The PDK used here is ASAP7 with modified .lib files: the timing, capacitance and power values were changed, while the .lef, .gds and wire RC files are unchanged. All results below are for the modified .lib, and differ from what the original PDK gives.

[config.mk]
export PLATFORM = asap7
export DESIGN_NAME = imm_narrow_32to6
export DESIGN_NICKNAME = d
export VERILOG_FILES = /design/src/rtl/imm_narrow_32to6.sv
export SDC_FILE = /design/constraint.sdc
export NUM_CORES = 1
export LEC_CHECK = 0
export ABC_AREA = 1
export BC_NLDM_LIB_FILES = /design/modified/asap7sc7p5t_AO_RVT_FF_nldm_211120.lib /design/modified/asap7sc7p5t_INVBUF_RVT_FF_nldm_220122.lib /design/modified/asap7sc7p5t_OA_RVT_FF_nldm_211120.lib /design/modified/asap7sc7p5t_SIMPLE_RVT_FF_nldm_211120.lib /design/modified/asap7sc7p5t_SEQ_RVT_FF_nldm_220123.lib
export BUFFER_PORTS_ARGS = -buffer_cell BUFx2_ASAP7_75t_R
export CORE_UTILIZATION = 35
export CORNER = BC
export CTS_CLUSTER_DIAMETER = 50
export CTS_CLUSTER_SIZE = 20
export DETAILED_ROUTE_END_ITERATION = 16
export SLEW_MARGIN = 20
export SYNTH_ARGS = -nofsm -noshare
export SYNTH_HDL_FRONTEND = slang
export SYNTH_SLANG_ARGS = --single-unit
[constraint.sdc]
# times in ps, capacitances in fF
create_clock -name clk -period 690 [get_ports clk]
set_clock_uncertainty 15 [all_clocks]
set_input_delay 103.5 -clock clk [delete_from_list [all_inputs] [get_ports clk]]
set_output_delay 103.5 -clock clk [all_outputs]
set_load 5 [all_outputs]
[src/rtl/imm_narrow_32to6.sv]
// Narrows a signed DATA_W value to a signed IMM_W immediate through a one-entry valid/ready stage.
// Optional build macro IMM_NARROW_SATURATE_EN: overflowing inputs saturate instead of truncating.
module imm_narrow_32to6 #(
  parameter int DATA_W = 32,
  parameter int IMM_W  = 6,
  parameter int CNT_W  = 8
) (
  input  logic              clk,
  input  logic              rst_n,
  input  logic              in_valid,
  output logic              in_ready,
  input  logic [DATA_W-1:0] in_data,
  output logic              out_valid,
  input  logic              out_ready,
  output logic [IMM_W-1:0]  out_imm,
  output logic              out_ovf,
  output logic              ovf_sticky,
  output logic [CNT_W-1:0]  ovf_cnt,
  input  logic              clr
);

  localparam logic [CNT_W-1:0] CNT_ONE = {{(CNT_W-1){1'b0}}, 1'b1};
  localparam logic [CNT_W-1:0] CNT_MAX = {CNT_W{1'b1}};

  // Upper bits including the immediate's sign bit must all agree for the value to fit.
  logic [DATA_W-IMM_W:0] upper;
  logic                  fits;
  logic                  accept;
  logic                  ovf_evt;
  logic [IMM_W-1:0]      imm_next;

  assign upper   = in_data[DATA_W-1:IMM_W-1];
  assign fits    = (&upper) || ~(|upper);
  assign in_ready = !out_valid || out_ready;
  assign accept  = in_valid && in_ready;
  assign ovf_evt = accept && !fits;

`ifdef IMM_NARROW_SATURATE_EN
  localparam logic [IMM_W-1:0] IMM_MAX = {1'b0, {(IMM_W-1){1'b1}}};
  localparam logic [IMM_W-1:0] IMM_MIN = {1'b1, {(IMM_W-1){1'b0}}};

  always_comb begin
    imm_next = in_data[IMM_W-1:0];
    if (!fits) imm_next = in_data[DATA_W-1] ? IMM_MIN : IMM_MAX;
  end
`else
  always_comb begin
    imm_next = in_data[IMM_W-1:0];
  end
`endif

  always_ff @(posedge clk or negedge rst_n) begin
    if (!rst_n) begin
      out_valid <= 1'b0;
      out_imm   <= '0;
      out_ovf   <= 1'b0;
    end else if (accept) begin
      out_valid <= 1'b1;
      out_imm   <= imm_next;
      out_ovf   <= !fits;
    end else if (out_ready) begin
      out_valid <= 1'b0;
    end
  end

  // A new overflow in the clear cycle survives the clear as a count of one.
  always_ff @(posedge clk or negedge rst_n) begin
    if (!rst_n) begin
      ovf_sticky <= 1'b0;
      ovf_cnt    <= '0;
    end else if (ovf_evt) begin
      ovf_sticky <= 1'b1;
      if (clr)                   ovf_cnt <= CNT_ONE;
      else if (ovf_cnt != CNT_MAX) ovf_cnt <= ovf_cnt + CNT_ONE;
    end else if (clr) begin
      ovf_sticky <= 1'b0;
      ovf_cnt    <= '0;
    end
  end

endmodule
[asap7_excerpts/config.mk]
# Excerpt of asap7/config.mk
# A value set with ?= is a default, which the design's own settings replace.
export DONT_USE_CELLS          = *x1p*_ASAP7* *xp*_ASAP7*
export DONT_USE_CELLS          += SDF* ICG*
export IO_PLACER_H             ?= M4
export IO_PLACER_V             ?= M5
export PLACE_DENSITY ?= 0.60
export MIN_ROUTING_LAYER       ?= M2
export MIN_CLK_ROUTING_LAYER   ?= M4
export MAX_ROUTING_LAYER       ?= M7
[asap7_excerpts/tech.lef]
# Excerpt of asap7/lef/asap7_tech_1x_201209.lef
LAYER M2
  TYPE ROUTING ;
  DIRECTION HORIZONTAL ;
  WIDTH 0.018 ;
  PITCH 0.045 0.036 ;
END M2
LAYER M3
  TYPE ROUTING ;
  DIRECTION VERTICAL ;
  PITCH 0.036 ;
  WIDTH 0.018 ;
END M3
LAYER M4
  TYPE ROUTING ;
  DIRECTION HORIZONTAL ;
  PITCH 0.048 ;
  WIDTH 0.024 ;
END M4
LAYER M5
  TYPE ROUTING ;
  DIRECTION VERTICAL ;
  PITCH 0.048 ;
  WIDTH 0.024 ;
END M5
LAYER M6
  TYPE ROUTING ;
  DIRECTION HORIZONTAL ;
  PITCH 0.064 ;
  WIDTH 0.032 ;
END M6
LAYER M7
  TYPE ROUTING ;
  DIRECTION VERTICAL ;
  PITCH 0.064 ;
  WIDTH 0.032 ;
  TYPE ROUTING ;
  DIRECTION VERTICAL ;
END M7
# Excerpt of asap7/lef/asap7sc7p5t_28_R_1x_220121a.lef
SITE asap7sc7p5t
  CLASS CORE ;
  SIZE 0.054 BY 0.270 ;
END asap7sc7p5t
[asap7_excerpts/setRC.tcl]
# Excerpt of asap7/setRC.tcl
# Resistance in kohm and capacitance in fF, per um of wire. Final timing uses extracted values instead.
set_layer_rc -layer M2 -resistance 4.62311E-02 -capacitance 1.84542E-01
set_layer_rc -layer M3 -resistance 3.63251E-02 -capacitance 1.53955E-01
set_layer_rc -layer M4 -resistance 2.03083E-02 -capacitance 1.89434E-01
set_layer_rc -layer M5 -resistance 1.93005E-02 -capacitance 1.71593E-01
set_layer_rc -layer M6 -resistance 1.18619E-02 -capacitance 1.76146E-01
set_layer_rc -layer M7 -resistance 1.25311E-02 -capacitance 1.47030E-01
set_wire_rc -signal -resistance 3.23151E-02 -capacitance 1.73323E-01
set_wire_rc -clock -resistance 5.13971E-02 -capacitance 1.44549E-01
[asap7_excerpts/modified/cells.lib]
/* modified .lib (not the original values) */
/* Excerpt of the modified library that the flow read. Cells: for some kinds of gate, the type with
   the most instances after synthesis of run 1. Some cells of the worst setup path after layout of
   run 1 are included. Delay tables are given for some arcs of that path, cut to the rows and
   columns near its slews and loads. The other tables are samples, cut to their first index points.
   All files have the units and conditions of the first. Everything else is left out. */
/* /design/modified/asap7sc7p5t_AO_RVT_FF_nldm_211120.lib (modified) */
library (asap7sc7p5t_AO_RVT_FF_nldm_211120) {
  delay_model : table_lookup;
  capacitive_load_unit (1,ff);
  leakage_power_unit : "1pW";
  time_unit : "1ps";
  voltage_unit : "1V";
  nom_voltage : 0.77;
  lu_table_template (delay_template_7x7_x1) {
    variable_1 : input_net_transition;
    variable_2 : total_output_net_capacitance;
  }
  cell (AO21x1_ASAP7_75t_R) {
    area : 0.08748;
    leakage_power () {
      value : 100.058;
    }
    pin (Y) {
      direction : output;
      function : "(A1 * A2) + (B)";
      timing () {
        related_pin : "A1";
        timing_sense : positive_unate;
        timing_type : combinational;
        cell_rise (delay_template_7x7_x1) {
          index_1 ("5, 10, 20");
          index_2 ("0.72, 1.44");
          values ( \
            "14.2744, 16.9077", \
            "15.2908, 17.9284", \
            "16.9736, 19.6594" \
          );
        }
      }
    }
    pin (A1) {
      direction : input;
      capacitance : 0.694409;
    }
    pin (A2) {
      direction : input;
      capacitance : 0.710274;
    }
    pin (B) {
      direction : input;
      capacitance : 0.710599;
    }
  }
}
/* /design/modified/asap7sc7p5t_INVBUF_RVT_FF_nldm_220122.lib (modified) */
library (asap7sc7p5t_INVBUF_RVT_FF_nldm_211120) {
  lu_table_template (delay_template_7x7_x1) {
    variable_1 : input_net_transition;
    variable_2 : total_output_net_capacitance;
  }
  cell (BUFx2_ASAP7_75t_R) {
    area : 0.0729;
    leakage_power () {
      value : 146.124;
    }
    pin (Y) {
      direction : output;
      function : "A";
      timing () {
        related_pin : "A";
        timing_sense : positive_unate;
        timing_type : combinational;
        cell_rise (delay_template_7x7_x1) {
          index_1 ("20, 40, 80, 160");
          index_2 ("2.88, 5.76, 11.52");
          values ( \
            "22.1162, 26.7825, 35.626", \
            "26.4298, 31.1114, 40.0393", \
            "32.0357, 36.8268, 45.6886", \
            "39.2137, 44.2402, 53.0952" \
          );
        }
      }
    }
    pin (A) {
      direction : input;
      capacitance : 0.478945;
    }
  }
  cell (INVx1_ASAP7_75t_R) {
    area : 0.04374;
    leakage_power () {
      value : 83.1713;
    }
    pin (Y) {
      direction : output;
      function : "!A";
      timing () {
        related_pin : "A";
        timing_sense : negative_unate;
        timing_type : combinational;
        cell_rise (delay_template_7x7_x1) {
          index_1 ("20, 40, 80");
          index_2 ("0.72, 1.44, 2.88");
          values ( \
            "15.9829, 21.2605, 29.5767", \
            "21.312, 28.3106, 39.4509", \
            "28.6449, 38.254, 53.1042" \
          );
        }
      }
    }
    pin (A) {
      direction : input;
      capacitance : 0.779436;
    }
  }
}
/* /design/modified/asap7sc7p5t_OA_RVT_FF_nldm_211120.lib (modified) */
library (asap7sc7p5t_OA_RVT_FF_nldm_211120) {
  lu_table_template (delay_template_7x7_x1) {
    variable_1 : input_net_transition;
    variable_2 : total_output_net_capacitance;
  }
  cell (OAI21x1_ASAP7_75t_R) {
    area : 0.11664;
    leakage_power () {
      value : 136.446;
    }
    pin (Y) {
      direction : output;
      function : "(!A1 * !A2) + (!B)";
      timing () {
        related_pin : "A1";
        timing_sense : negative_unate;
        timing_type : combinational;
        cell_rise (delay_template_7x7_x1) {
          index_1 ("5, 10, 20");
          index_2 ("0.72, 1.44");
          values ( \
            "13.5709, 16.9813", \
            "16.2505, 19.6074", \
            "20.7226, 24.8746" \
          );
        }
      }
    }
    pin (A1) {
      direction : input;
      capacitance : 1.21443;
    }
    pin (A2) {
      direction : input;
      capacitance : 1.05734;
    }
    pin (B) {
      direction : input;
      capacitance : 1.35131;
    }
  }
}
/* /design/modified/asap7sc7p5t_SIMPLE_RVT_FF_nldm_211120.lib (modified) */
library (asap7sc7p5t_SIMPLE_RVT_FF_nldm_250407) {
  lu_table_template (delay_template_7x7) {
    variable_1 : input_net_transition;
    variable_2 : total_output_net_capacitance;
  }
  power_lut_template (power_template_7x7) {
    variable_1 : input_transition_time;
    variable_2 : total_output_net_capacitance;
  }
  cell (AND3x1_ASAP7_75t_R) {
    area : 0.08748;
    cell_leakage_power : 125.096;
    leakage_power () {
      value : 125.096;
    }
    pin (Y) {
      direction : output;
      function : "(A * B * C)";
      timing () {
        related_pin : "A";
        timing_sense : positive_unate;
        timing_type : combinational;
        cell_rise (delay_template_7x7) {
          index_1 ("5, 10");
          index_2 ("0.72, 1.44, 2.88");
          values ( \
            "23.2499, 27.0286, 33.4809", \
            "25.1034, 28.8611, 35.3034" \
          );
        }
      }
    }
    pin (A) {
      direction : input;
      capacitance : 0.679455;
    }
    pin (B) {
      direction : input;
      capacitance : 0.636945;
    }
    pin (C) {
      direction : input;
      capacitance : 0.671234;
    }
  }
  cell (NAND2x1_ASAP7_75t_R) {
    area : 0.08748;
    cell_leakage_power : 119.757;
    leakage_power () {
      value : 119.757;
    }
    pin (Y) {
      direction : output;
      function : "(!A) + (!B)";
      timing () {
        related_pin : "A";
        timing_sense : negative_unate;
        timing_type : combinational;
        cell_rise (delay_template_7x7) {
          index_1 ("5, 10, 20");
          index_2 ("0.72, 1.44, 2.88");
          values ( \
            "9.77122, 12.2941, 17.1981", \
            "11.8364, 14.3743, 19.3118", \
            "15.4908, 18.5105, 23.6426" \
          );
        }
      }
      internal_power () {
        related_pin : "B";
        rise_power (power_template_7x7) {
          index_1 ("5, 10, 20");
          index_2 ("0.72, 1.44, 2.88");
          values ( \
            "0.295251, 0.322805, 0.348016", \
            "0.269286, 0.293192, 0.320998", \
            "0.260107, 0.274408, 0.293594" \
          );
        }
      }
    }
    pin (A) {
      direction : input;
      capacitance : 0.841604;
    }
    pin (B) {
      direction : input;
      capacitance : 0.842829;
    }
  }
  cell (NOR2x1_ASAP7_75t_R) {
    area : 0.08748;
    cell_leakage_power : 99.0855;
    leakage_power () {
      value : 99.0855;
    }
    pin (Y) {
      direction : output;
      function : "(!A * !B)";
      timing () {
        related_pin : "A";
        timing_sense : negative_unate;
        timing_type : combinational;
        cell_rise (delay_template_7x7) {
          index_1 ("5, 10, 20");
          index_2 ("0.72, 1.44, 2.88");
          values ( \
            "11.8068, 15.094, 21.5234", \
            "13.9276, 17.3197, 23.7812", \
            "16.6598, 20.7042, 27.884" \
          );
        }
      }
      internal_power () {
        related_pin : "B";
        rise_power (power_template_7x7) {
          index_1 ("5, 10, 20");
          index_2 ("0.72, 1.44");
          values ( \
            "0.49536, 0.506808", \
            "0.482633, 0.492126", \
            "0.480383, 0.4852" \
          );
        }
      }
    }
    pin (A) {
      direction : input;
      capacitance : 0.860658;
    }
    pin (B) {
      direction : input;
      capacitance : 0.87231;
    }
  }
  cell (TIEHIx1_ASAP7_75t_R) {
    area : 0.04374;
    cell_leakage_power : 1.83347;
    leakage_power () {
      value : 1.83347;
    }
    pin (H) {
      direction : output;
      function : "1";
    }
  }
  cell (XOR2x2_ASAP7_75t_R) {
    area : 0.16038;
    cell_leakage_power : 310.708;
    leakage_power () {
      value : 310.708;
    }
    pin (Y) {
      direction : output;
      function : "(A * !B) + (!A * B)";
      timing () {
        related_pin : "A";
        timing_sense : non_unate;
        timing_type : combinational;
        cell_rise (delay_template_7x7) {
          index_1 ("5, 10, 20");
          index_2 ("1.44, 2.88");
          values ( \
            "28.3998, 31.5782", \
            "30.2038, 33.3873", \
            "33.3412, 36.5274" \
          );
        }
      }
    }
    pin (A) {
      direction : input;
      capacitance : 0.886285;
    }
    pin (B) {
      direction : input;
      capacitance : 0.962749;
    }
  }
}
/* /design/modified/asap7sc7p5t_SEQ_RVT_FF_nldm_220123.lib (modified) */
library (asap7sc7p5t_SEQ_RVT_FF_nldm_220123) {
  lu_table_template (delay_template_7x7) {
    variable_1 : input_net_transition;
    variable_2 : total_output_net_capacitance;
  }
  power_lut_template (passive_power_template_7x1) {
    variable_1 : input_transition_time;
  }
  cell (DFFASRHQNx1_ASAP7_75t_R) {
    area : 0.37908;
    leakage_power () {
      value : 280.286;
    }
    pin (QN) {
      direction : output;
      function : "IQN";
      timing () {
        related_pin : "CLK";
        timing_sense : non_unate;
        timing_type : rising_edge;
        cell_fall (delay_template_7x7) {
          index_1 ("20, 40");
          index_2 ("2.88, 5.76, 11.52");
          values ( \
            "91.9784, 109.314, 137.273", \
            "99.4261, 116.776, 144.751" \
          );
        }
      }
    }
    pin (CLK) {
      direction : input;
      capacitance : 0.518247;
      internal_power () {
        when : "(!D * !RESETN * !SETN * !QN)";
        rise_power (passive_power_template_7x1) {
          index_1 ("5, 10, 20");
          values ( \
            "0.34119, 0.336253, 0.331471" \
          );
        }
      }
    }
    pin (D) {
      direction : input;
      capacitance : 0.642132;
    }
    pin (RESETN) {
      direction : input;
      capacitance : 0.826996;
    }
    pin (SETN) {
      direction : input;
      capacitance : 1.19939;
    }
    ff (IQN,IQNN) {
      clear : "!SETN";
      clocked_on : "CLK";
      next_state : "!D";
      preset : "!RESETN";
    }
  }
}
Results with the modified .lib:
The excerpt's cells in the synthesized netlist of run 1
{ "synth_cells_by_type": {"columns": ["cell_type", "n", "area_um2"], "rows": [
  ["NAND2x1", 32, 2.799],
  ["INVx1", 20, 0.875],
  ["NOR2x1", 19, 1.662],
  ["DFFASRHQNx1", 17, 6.444],
  ["AND3x1", 8, 0.700],
  ["AO21x1", 8, 0.700],
  ["XOR2x2", 6, 0.962],
  ["OAI21x1", 1, 0.117],
  ["BUFx2", 1, 0.073],
  ["TIEHIx1", 1, 0.044],
  ["other types (10)", 32, 4.316],
  ["total", 145, 18.692]
]} }

Worst setup path after layout of run 1, arc by arc
With extracted wires. A load is pins plus wire; the timer also models wire resistance, so a delay can differ from the table's value at that load.
{ "layout_launch": {"kind": "register -> output", "launch_clock_arrival_ps": 37.1} }
{ "layout_arcs": {"columns": ["cell_type", "arc", "edges", "input_wire_delay_ps", "input_transition_ps", "fanout", "load_fF", "cell_delay_ps"], "rows": [
  ["DFFASRHQNx1", "CLK -> QN", "rise -> fall", 0.0, 26.2, 4, 4.31, 102.5],
  ["INVx1", "A -> Y", "fall -> rise", 0.6, 63.9, 2, 1.64, 36.1],
  ["BUFx2", "A -> Y", "rise -> rise", 0.1, 44.3, 1, 5.10, 30.4]
]} }
{ "layout_path_end": {"arrival_time_ps": 207.2, "t_required_ps": 571.5, "slack_ps": 364.3} }

Results with the modified .lib:
==> flow_summary_export.csv, run 1 <==
group,metric,value,unit
worst_setup_path,worstReg2RegStart,"ovf_cnt[0]",
detailed_routing,num_vias,1317,
clock_tree,postCtsSetupBuffers,0,
timing,report.final.setup_viol,0,
cells_and_area,area_growth_syn_to_layout,34.0,%
worst_setup_path,worstPathMaxFanout,4,
timing,relSlewSlack,0.742,
detailed_routing,wl_m2,127,um
timing,fin_crit,326,ps
worst_setup_path,cp_cell_sequence,"INVx1 -> BUFx2",
run,drv_cap,0,
floorplan,die_x,9.31,um
timing,hold_viol,0,
floorplan,core,50.8,um2
logic_synthesis,syn-cell-area,18.7,um2
worst_setup_path,path_buf_inv,2,
global_route,grt_pass1_wl,559,um
worst_setup_path,timing.rr.end,"ovf_cnt[2]",
detailed_routing,m3_length,144,um
cells_and_area,num-fill-cells,313,
worst_setup_path,critPathKind,"reg2out",
logic_synthesis,yosysSeqAreaShare,0.345,
worst_setup_path,cp.required,572,ps
timing,rsz0062_at_grt,"false",
logic_synthesis,synthArstFlopShare,1.00,
pwr,total_power,77.4,uW
outcome,status,"complete, no violations",
timing,fin_setup_tns,0,ps
floorplan,start_util,0.368,
detailed_routing,postRouteWirelength,331,um
timing,clock.fmax,3070,MHz
logic_synthesis,yosysUniqueCellTypes,20,
detailed_routing,wl_per_cell,1.23,um
timing,tightestPinTransition,82.5,ps
logic_synthesis,netlist_top_cells_count,"32 x NAND2x1, 20 x INVx1, 19 x NOR2x1",
detailed_routing,vias_per_cell,4.88,
clock_tree,cts_tree,"done",
global_route,grt_max_degree,18,
global_route,grt_pass1_vias,1320,
clock_tree,hold_buffers,0,
detailed_routing,ant_nets,0,
clock_tree,cts_inserted_buffers,3,
logic_synthesis,synth.most_common_cell,"NAND2x1",
floorplan,die_h,9.31,um
logic_synthesis,synth-seq-cells,17,
worst_setup_path,cp_slowest_cell,"DFFASRHQNx1",
placed_design,dp_hpwl,296,um
pwr,p_per_area,3090,nW/um2
worst_setup_path,worstPathArrival,207,ps
pwr,p_leak,21.2,nW
logic_synthesis,syn-instance-count,145,
placed_design,gp_congestion,0.535,
timing,timing.final.crit_share,0.472,
worst_setup_path,cp-start-kind,"register",
pwr,irDropWorstVdd,0.657,mV
global_route,grt_usage,0.0498,
detailed_routing,drc_errors,0,
clock_tree,htree_levels,1,
logic_synthesis,syn_avg_cell_area,0.129,um2
logic_synthesis,synth_top_area_share,0.345,
clock_tree,cts.sinks,17,
cells_and_area,antenna_cells,0,
floorplan,io_pins,55,
clock_tree,clkLatencyLatePin,38,ps
min_path,hold_path.class,"in2async",
detailed_routing,dr.first_iter.drc_count,13,
clock_tree,cts_root_buffer,"BUFx2",
detailed_routing,drtPass1Iterations,2,
worst_setup_path,rrSetupSlack,376,ps
clock_tree,cts.clk_slew.worst_paths,27,ps
clock_tree,cts_resized,0,
floorplan,die_area,86.6,um2
worst_setup_path,endpoint_kind,"output pin",
logic_synthesis,synth_area_leaders,"DFFASRHQNx1 34%, NAND2x1 15%, NAND3x1 13%, NOR2x1 8.9%, XOR2x2 5.1%",
logic_synthesis,synth_top_cell_by_area,"DFFASRHQNx1",
placed_design,port-buffer-count,54,
cells_and_area,drive_above_1_share,0.349,
worst_setup_path,slowest_delay,102,ps
timing,maxSlewViolCount,0,
floorplan,num_rows,26,
logic_synthesis,synthFlopType,"DFFASRHQNx1",
cells_and_area,fin_nets,256,
worst_setup_path,worstRegToRegCells,7,
global_route,grt_overflow,0,
detailed_routing,wl_m4,34,um
worst_setup_path,cp_top_family,"flip-flops",
clock_tree,cts_max_path_buffers,2,
logic_synthesis,ys_warn_count,1,
[report_power, final]
| group | switching [mW] | internal, mW |
|---|---|---|
| sequential | 0.00150 | 0.0301 |
| clock | 0.0125 | 0.00525 |
| combinational | 0.0177 | 0.0103 |
| total | 0.0317 | 0.0457 |
[final cells by class]
cell class | instances | area, um2 | area share
sequential | 17 | 6.44 | 0.257
tie | 17 | 0.744 | 0.0297
inverter | 25 | 1.21 | 0.0483
multi-input combinational | 101 | 10.9 | 0.436
clock inverter | 1 | 0.0583 | 0.00233
tap | 52 | 1.52 | 0.0605
timing repair buffer | 54 | 3.94 | 0.157
clock buffer | 3 | 0.219 | 0.00873
[cells in the final DEF, fill, tap and decap left out, drive strengths merged]
cell       count
NOR3           3
AO22           1
AND3           8
AO21           8
INV           26
XOR2           6
TIEHI         17
DFFASRHQN     17
NOR2          20
NAND2         35
BUF           57
OAI21          1
NAND3         15
AND2           3
AOI21          1
[through the flow]
step	worst slack, ps	util	std cells	hold WS [ps]	area [um2]
5_1_grt	356	0.493	270	30.5	25.0
2_1_floorplan	376	-	161	54.8	19.4
6_report	364	0.493	270	31.9	25.0
3_5_place_dp	355	0.488	266	58.2	24.8
3_3_place_gp	358	0.488	266	59.4	24.8
4_1_cts	363	0.493	270	32.9	25.0
[layer usage]
layer	up-vias	GRT usage	share of wire
M7	-	0	0
M6	0	0	0
M5	0	0.0303	0.073
M4	27	0.0248	0.10
M3	69	0.0879	0.44
M2	647	0.103	0.38
M1	574	-	-
[cell families after synthesis]
logic type	count (synthesis)	synth area share
buffers and inverters	26	0.0686
XOR/XNOR	6	0.0515
AO/OA/AOI/OAI	11	0.0569
AND/OR/NAND/NOR	84	0.476
other	1	0.00234
flip-flops	17	0.345
[how the worst max path moves through the flow]
stage	from	endpoint	slack [ps]	cells past startpoint
6_report	ovf_cnt[4]	ovf_cnt[4]	364	2
5_1_grt	ovf_cnt[4]	ovf_cnt[4]	356	2
4_1_cts	ovf_cnt[4]	ovf_cnt[4]	363	2
3_5_place_dp	in_data[30]	ovf_cnt[6]	355	10
3_3_place_gp	in_data[30]	ovf_cnt[4]	358	10
2_1_floorplan	out_ready	ovf_cnt[1]	376	8
[worst register-to-register path: cells and delay by family (launching register included)]
family        cells  stage delay, ps
simple gates      7             202
flops             1              92
[state kept, by name (all words and copies together), names as in the netlist]
| register | count |
|---|---|
| ovf_sticky | 1 |
| out_imm | 6 |
| ovf_cnt | 8 |
| out_valid | 1 |
| out_ovf | 1 |
No activity file was read; power rests on OpenSTA's default activity.
==> run 2, diff against run 1 <==
ABC_AREA = 0   (was 1)
clock period = 304 ps   (was 690 ps; I/O delays follow)
Results with the modified .lib:
==> run 2 against run 1 <==
Effect of this change: the run now ends with negative hold slack, negative setup slack unresolved; synthesized cell count is 20% lower; sequential share of layout area shrank 0.18 points; total power grew 130%; worst hold slack worse by 32 ps; core utilization increased by 9.8 points; critical path type is now reg2reg; largest power group unchanged.
==> flow_summary_export.csv, run 2 <==
group,metric,value,unit
outcome,status,"finished with violations",
outcome,violations,"negative hold slack, negative setup slack",
cells_and_area,area_growth_syn_to_layout,63.7,%
detailed_routing,m3_length,193,um
pwr,p_per_area,7110,nW/um2
worst_setup_path,cp-start-kind,"register",
timing,timing.final.crit_share,1.18,
detailed_routing,ant_nets,0,
logic_synthesis,syn-cell-area,15.4,um2
worst_setup_path,cp_top_family,"simple AND/OR/NAND/NOR gates",
min_path,hold_path.class,"in2async",
cells_and_area,reg_top3,"ovf_cnt (8), out_imm (6)",
timing,finalWorstSetupSlack,-53.3,ps
run,drv_cap,0,
worst_setup_path,worstRegToRegCells,5,
timing,maxSlewViolCount,0,
timing,rsz0062_at_grt,"true",
logic_synthesis,synth-seq-cells,17,
floorplan,die_x,8.64,um
global_route,grt_pass1_vias,1576,
timing,tightestPinTransition,66.2,ps
worst_setup_path,timing.rr.end,"ovf_cnt[6]",
placed_design,dp_hpwl,325,um
worst_setup_path,cp_slowest_cell,"DFFASRHQNx1",
clock_tree,clkLatencyLatePin,38,ps
cells_and_area,layout_commonest_cell,"BUFx2",
timing,relSlewSlack,0.793,
cells_and_area,fin_nets,263,
cells_and_area,fin_cells,273,
detailed_routing,vias_per_cell,5.67,
clock_tree,cts_tree,"done",
placed_design,port-buffer-count,54,
logic_synthesis,synth_top_cell_by_area,"DFFASRHQNx1",
global_route,grt_max_degree,18,
detailed_routing,wl_m4,44,um
worst_setup_path,path_buf_inv,0,
worst_setup_path,crit_path_start,"ovf_cnt[0]",
cells_and_area,regMostFlops,"ovf_cnt",
floorplan,die_area,74.6,um2
detailed_routing,postRouteWirelength,397,um
timing,fin_crit,357,ps
logic_synthesis,syn_avg_cell_area,0.133,um2
global_route,grt_overflow,0,
logic_synthesis,yosysSeqAreaShare,0.418,
floorplan,start_util,0.361,
logic_synthesis,synth_top_area_share,0.418,
logic_synthesis,synth_area_leaders,"DFFASRHQNx1 42%, AND4x1 7.3%, INVx1 6.2%, AND3x1 5.7%, OR4x1 5.3%",
pwr,total_power,179,uW
cells_and_area,finish.instance_area,25.2,um2
logic_synthesis,netlist_top_cells_count,"22 x INVx1, 17 x DFFASRHQNx1, 11 x AND4x1",
timing,report.final.setup_viol,7,
clock_tree,cts_max_path_buffers,2,
pwr,irDropWorstVdd,1.94,mV
floorplan,die_h,8.64,um
detailed_routing,top_layer,"M5",
pwr,p_leak,22.1,nW
worst_setup_path,critPathKind,"reg2reg",
timing,clock.fmax,2800,MHz
worst_setup_path,cp.required,323,ps
worst_setup_path,worstPathMaxFanout,2,
logic_synthesis,synthFlopType,"DFFASRHQNx1",
detailed_routing,dr.first_iter.drc_count,33,
timing,timing.hold.ws,-0.620,ps
clock_tree,cts.sinks,17,
global_route,grt_pass1_wl,670,um
clock_tree,cts_resized,0,
logic_synthesis,synth.most_common_cell,"INVx1",
timing,hold_viol,1,
floorplan,num_rows,24,
worst_setup_path,cp_cell_sequence,"OR5x1 -> OR2x2 -> OR3x1 -> OR4x1 -> OA211x2",
cells_and_area,largest_register_ffs,8,
cells_and_area,drive_above_1_share,0.489,
worst_setup_path,slowest_delay,83,ps
global_route,grt_usage,0.0684,
floorplan,io_pins,55,
worst_setup_path,rrSetupSlack,-53,ps
placed_design,dp.cells,260,
clock_tree,cts_inserted_buffers,3,
detailed_routing,drtPass1Iterations,4,
detailed_routing,drc_errors,0,
logic_synthesis,syn-instance-count,116,
logic_synthesis,ys_warn_count,1,
logic_synthesis,yosysUniqueCellTypes,25,
detailed_routing,wl_per_cell,1.45,um
detailed_routing,num_vias,1548,
cells_and_area,layout_common_cells,"61 x BUFx2, 34 x BUFx3, 22 x INVx1",
placed_design,dpl_cell_area,24.1,um2
worst_setup_path,worstPathArrival,376,ps
worst_setup_path,worstReg2RegStart,"ovf_cnt[0]",
worst_setup_path,endpoint_kind,"register",
logic_synthesis,synthArstFlopShare,1.00,
clock_tree,cts_root_buffer,"BUFx2",
detailed_routing,wl_m2,136,um
cells_and_area,antenna_cells,0,
clock_tree,cts.clk_slew.worst_paths,28,ps
clock_tree,htree_levels,1,
floorplan,core,42.7,um2
placed_design,gp_congestion,0.497,
-- run 2: cell count changes after synthesis, sizes merged, moves of 5 or more --
cell and delta:
XOR2 -6, NAND3 -14, NAND2 -31, NOR2 -18
AND4 +11, OR4 +9, OR5 +5
-- run 2: routing by layer --
metal  up-vias  global-route usage
M3         105               0.146
M5           0              0.0331
M1         622                   -
M7           -                   0
M2         793               0.124
M6           0                   0
M4          28              0.0294
-- run 2: through the flow --
step                worst slack [ps]  TNS [ps]  utilization
floorplan                      -80.5      -458            -
global placement               -47.8      -359        0.564
detailed placement             -50.5      -374        0.564
CTS                            -51.1      -270        0.587
global route                   -60.1      -325        0.591
finish                         -53.3      -280        0.591
-- run 2: worst register-to-register path, stage delays in order (launching register included) --
cell	delay, ps
DFFASRHQNx1	83
OR5x1	74
OR2x2	44
OR3x1	41
OR4x1	45
OA211x2	51
-- run 2: how the worst max path moves through the flow --
stage / cells past startpoint / to / slack, ps
2_1_floorplan: 5 / ovf_cnt[6] / -81
3_3_place_gp: 5 / ovf_cnt[6] / -48
3_5_place_dp: 5 / ovf_cnt[6] / -51
4_1_cts: 5 / ovf_cnt[6] / -51
5_1_grt: 5 / ovf_cnt[6] / -60
6_report: 5 / ovf_cnt[6] / -53
-- run 2: cell type report --
| cell class | instances | area (um2) |
|---|---|---|
| sequential | 17 | 6.44 |
| fill | 253 | 17.5 |
| clock buffer | 3 | 0.219 |
| tap | 48 | 1.40 |
| tie | 17 | 0.744 |
| clock inverter | 1 | 0.0583 |
| multi-input combinational | 72 | 8.05 |
| timing repair buffer | 93 | 7.35 |
| inverter | 22 | 0.962 |
-- run 2: power by group --
part | total, mW | internal (mW) | switching, mW | leakage [nW]
Sequential | 0.0717 | 0.0686 | 0.00307 | 2.75
Combinational | 0.0666 | 0.0286 | 0.0380 | 19.0
Clock | 0.0411 | 0.0119 | 0.0292 | 0.302
-- run 2: cell families after synthesis --
group | Yosys count | synth area share
buf+inv | 27 | 0.0861
compound gates | 17 | 0.138
flops | 17 | 0.418
simple gates | 54 | 0.355
other cells | 1 | 0.00284
-- run 2: timing repair --
| item | in CTS | in global routing |
|---|---|---|
| gates cloned | 1 | 0 |
| endpoints found under the hold margin | 19 | 0 |
| setup buffers | 2 | 2 |
| hold buffers | 4 | 0 |
| endpoints found under the setup margin | 8 | 8 |
| pin swaps | 15 | 3 |
==> run 3, diff against run 2 <==
REMOVE_ABC_BUFFERS = 1   (was default)
Results with the modified .lib:
==> run 3 against run 2 <==
Effect of this change: core utilization shrank 1.2 points; the flow finishes with violations (negative setup slack); worst setup slack gained 3.5 ps; largest cell class unchanged; global-route usage shrank 0.43 points; final cell count shrank 1.5%; first-iteration DRC count grew 21%; fmax grew 0.98%; worst hold slack gained 1.6 ps; critical path depth is the same.
==> flow_summary_export.csv, run 3 (synthesis results as in run 2) <==
group,metric,value,unit
outcome,status,"finished with violations",
outcome,violations,"negative setup slack",
clock_tree,cts.sinks,17,
cells_and_area,reg_top3,"ovf_cnt (8), out_imm (6)",
cells_and_area,area_growth_syn_to_layout,60.3,%
worst_setup_path,cp_cell_sequence,"OR5x1 -> OR2x2 -> OR3x1 -> OR4x1 -> OA211x2",
worst_setup_path,slowest_delay,82,ps
worst_setup_path,timing.rr.end,"ovf_cnt[6]",
detailed_routing,ant_nets,0,
run,drv_cap,0,
pwr,p_per_area,7200,nW/um2
cells_and_area,largest_register_ffs,8,
pwr,irDropWorstVdd,1.86,mV
global_route,grt_max_degree,18,
cells_and_area,regMostFlops,"ovf_cnt",
detailed_routing,dr.first_iter.drc_count,40,
worst_setup_path,worstPathArrival,374,ps
cells_and_area,fin_nets,259,
clock_tree,cts_inserted_buffers,3,
worst_setup_path,cp.required,324,ps
worst_setup_path,cp_top_family,"simple AND/OR/NAND/NOR gates",
timing,rsz0062_at_grt,"true",
clock_tree,cts_root_buffer,"BUFx2",
placed_design,dp_hpwl,317,um
worst_setup_path,worstRegToRegCells,5,
floorplan,num_rows,24,
detailed_routing,postRouteWirelength,373,um
timing,fin_crit,354,ps
floorplan,die_x,8.64,um
floorplan,io_pins,55,
timing,finalWorstSetupSlack,-49.9,ps
timing,maxSlewViolCount,0,
floorplan,core,42.7,um2
clock_tree,clkLatencyLatePin,38,ps
detailed_routing,drtPass1Iterations,2,
worst_setup_path,critPathKind,"reg2reg",
worst_setup_path,path_buf_inv,0,
pwr,p_leak,21.2,nW
cells_and_area,antenna_cells,0,
placed_design,dpl_cell_area,23.7,um2
cells_and_area,fin_cells,269,
global_route,grt_pass1_vias,1505,
timing,hold_viol,0,
detailed_routing,num_vias,1496,
cells_and_area,num-fill-cells,243,
cells_and_area,layout_common_cells,"60 x BUFx2, 33 x BUFx3, 22 x INVx1",
placed_design,port-buffer-count,54,
min_path,hold_path.class,"in2async",
clock_tree,cts.clk_slew.worst_paths,28,ps
detailed_routing,vias_per_cell,5.56,
floorplan,die_h,8.64,um
floorplan,die_area,74.6,um2
cells_and_area,layout_commonest_cell,"BUFx2",
clock_tree,cts_max_path_buffers,2,
timing,report.final.setup_viol,7,
clock_tree,htree_levels,1,
worst_setup_path,cp_num_cells,5,
global_route,grt_overflow,0,
worst_setup_path,worstReg2RegStart,"ovf_cnt[0]",
clock_tree,cts_tree,"done",
worst_setup_path,endpoint_kind,"register",
detailed_routing,wl_per_cell,1.39,um
worst_setup_path,rrSetupSlack,-50,ps
global_route,grt_pass1_wl,638,um
timing,tightestPinTransition,65.1,ps
cells_and_area,finish.instance_area,24.7,um2
placed_design,dp.cells,259,
worst_setup_path,cp-start-kind,"register",
timing,relSlewSlack,0.797,
detailed_routing,drc_errors,0,
timing,clock.fmax,2830,MHz
global_route,grt_usage,0.0641,
timing,fin_setup_tns,-269,ps
cells_and_area,drive_above_1_share,0.480,
worst_setup_path,worstPathMaxFanout,2,
worst_setup_path,cp_slowest_cell,"DFFASRHQNx1",
timing,timing.final.crit_share,1.16,
floorplan,start_util,0.361,
placed_design,gp_congestion,0.513,
## run 3: cell count changes in the layout (fill, tap and decap cells not counted)
cell	before	now
BUFx2	61	60
BUFx3	34	33
BUFx6f	1	0
OA31x2	2	1
## run 3: worst max-delay path by stage
| stage | from | endpoint | slack, ps |
|---|---|---|---|
| floorplan | ovf_cnt[0] | ovf_cnt[6] | -83 |
| global route | ovf_cnt[3] | ovf_cnt[6] | -57 |
| finish | ovf_cnt[0] | ovf_cnt[6] | -50 |
| global placement | ovf_cnt[4] | ovf_cnt[6] | -51 |
| CTS | ovf_cnt[0] | ovf_cnt[6] | -50 |
| detailed placement | ovf_cnt[4] | ovf_cnt[6] | -53 |
## run 3: power breakdown
part           switching, mW  total [mW]  internal (mW)
Combinational         0.0378      0.0657         0.0278
Clock                 0.0286      0.0405         0.0119
Sequential           0.00308      0.0717         0.0686
Total                 0.0695       0.178          0.108
## run 3: final cells by class
type	instances	area [um2]	share of cell area
inverters	22	0.962	0.0390
multi-input cells	71	7.83	0.317
tie cells	17	0.744	0.0301
flip-flops and latches	17	6.44	0.261
well taps	48	1.40	0.0567
repair buffers	90	7.04	0.285
clock buffers	3	0.219	0.00885
clock inverters	1	0.0583	0.00236
## run 3: timing repair
action / CTS / global route
setup endpoints to repair: 8 / 8
setup buffers: 2 / 1
resized for setup: 2 / 0
hold endpoints to repair: 18 / 0
hold buffers: 3 / 0
pin swaps: 17 / 6
## run 3: worst min-delay path, cell delays in order
cell	delay, ps
BUFx2	11
BUFx2	13
BUFx2	35
## run 3: per-layer routing
layer | up-vias | GRT usage | wire length, um
M3 | 88 | 0.128 | 177
M7 | - | 0 | 0
M1 | 611 | - | -
M4 | 26 | 0.0278 | 36
M6 | 0 | 0 | 0
M2 | 771 | 0.126 | 135
M5 | 0 | 0.0314 | 23
## run 3: through the flow
step	setup slack (ps)	util	power [mW]	hold WS, ps
2_1_floorplan	-83.1	-	0.106	0.174
3_3_place_gp	-50.9	0.555	0.136	23.1
3_5_place_dp	-52.5	0.555	0.136	23.6
4_1_cts	-49.6	0.577	0.178	1.99
5_1_grt	-56.7	0.579	0.183	2.06
6_report	-49.9	0.579	0.178	0.984
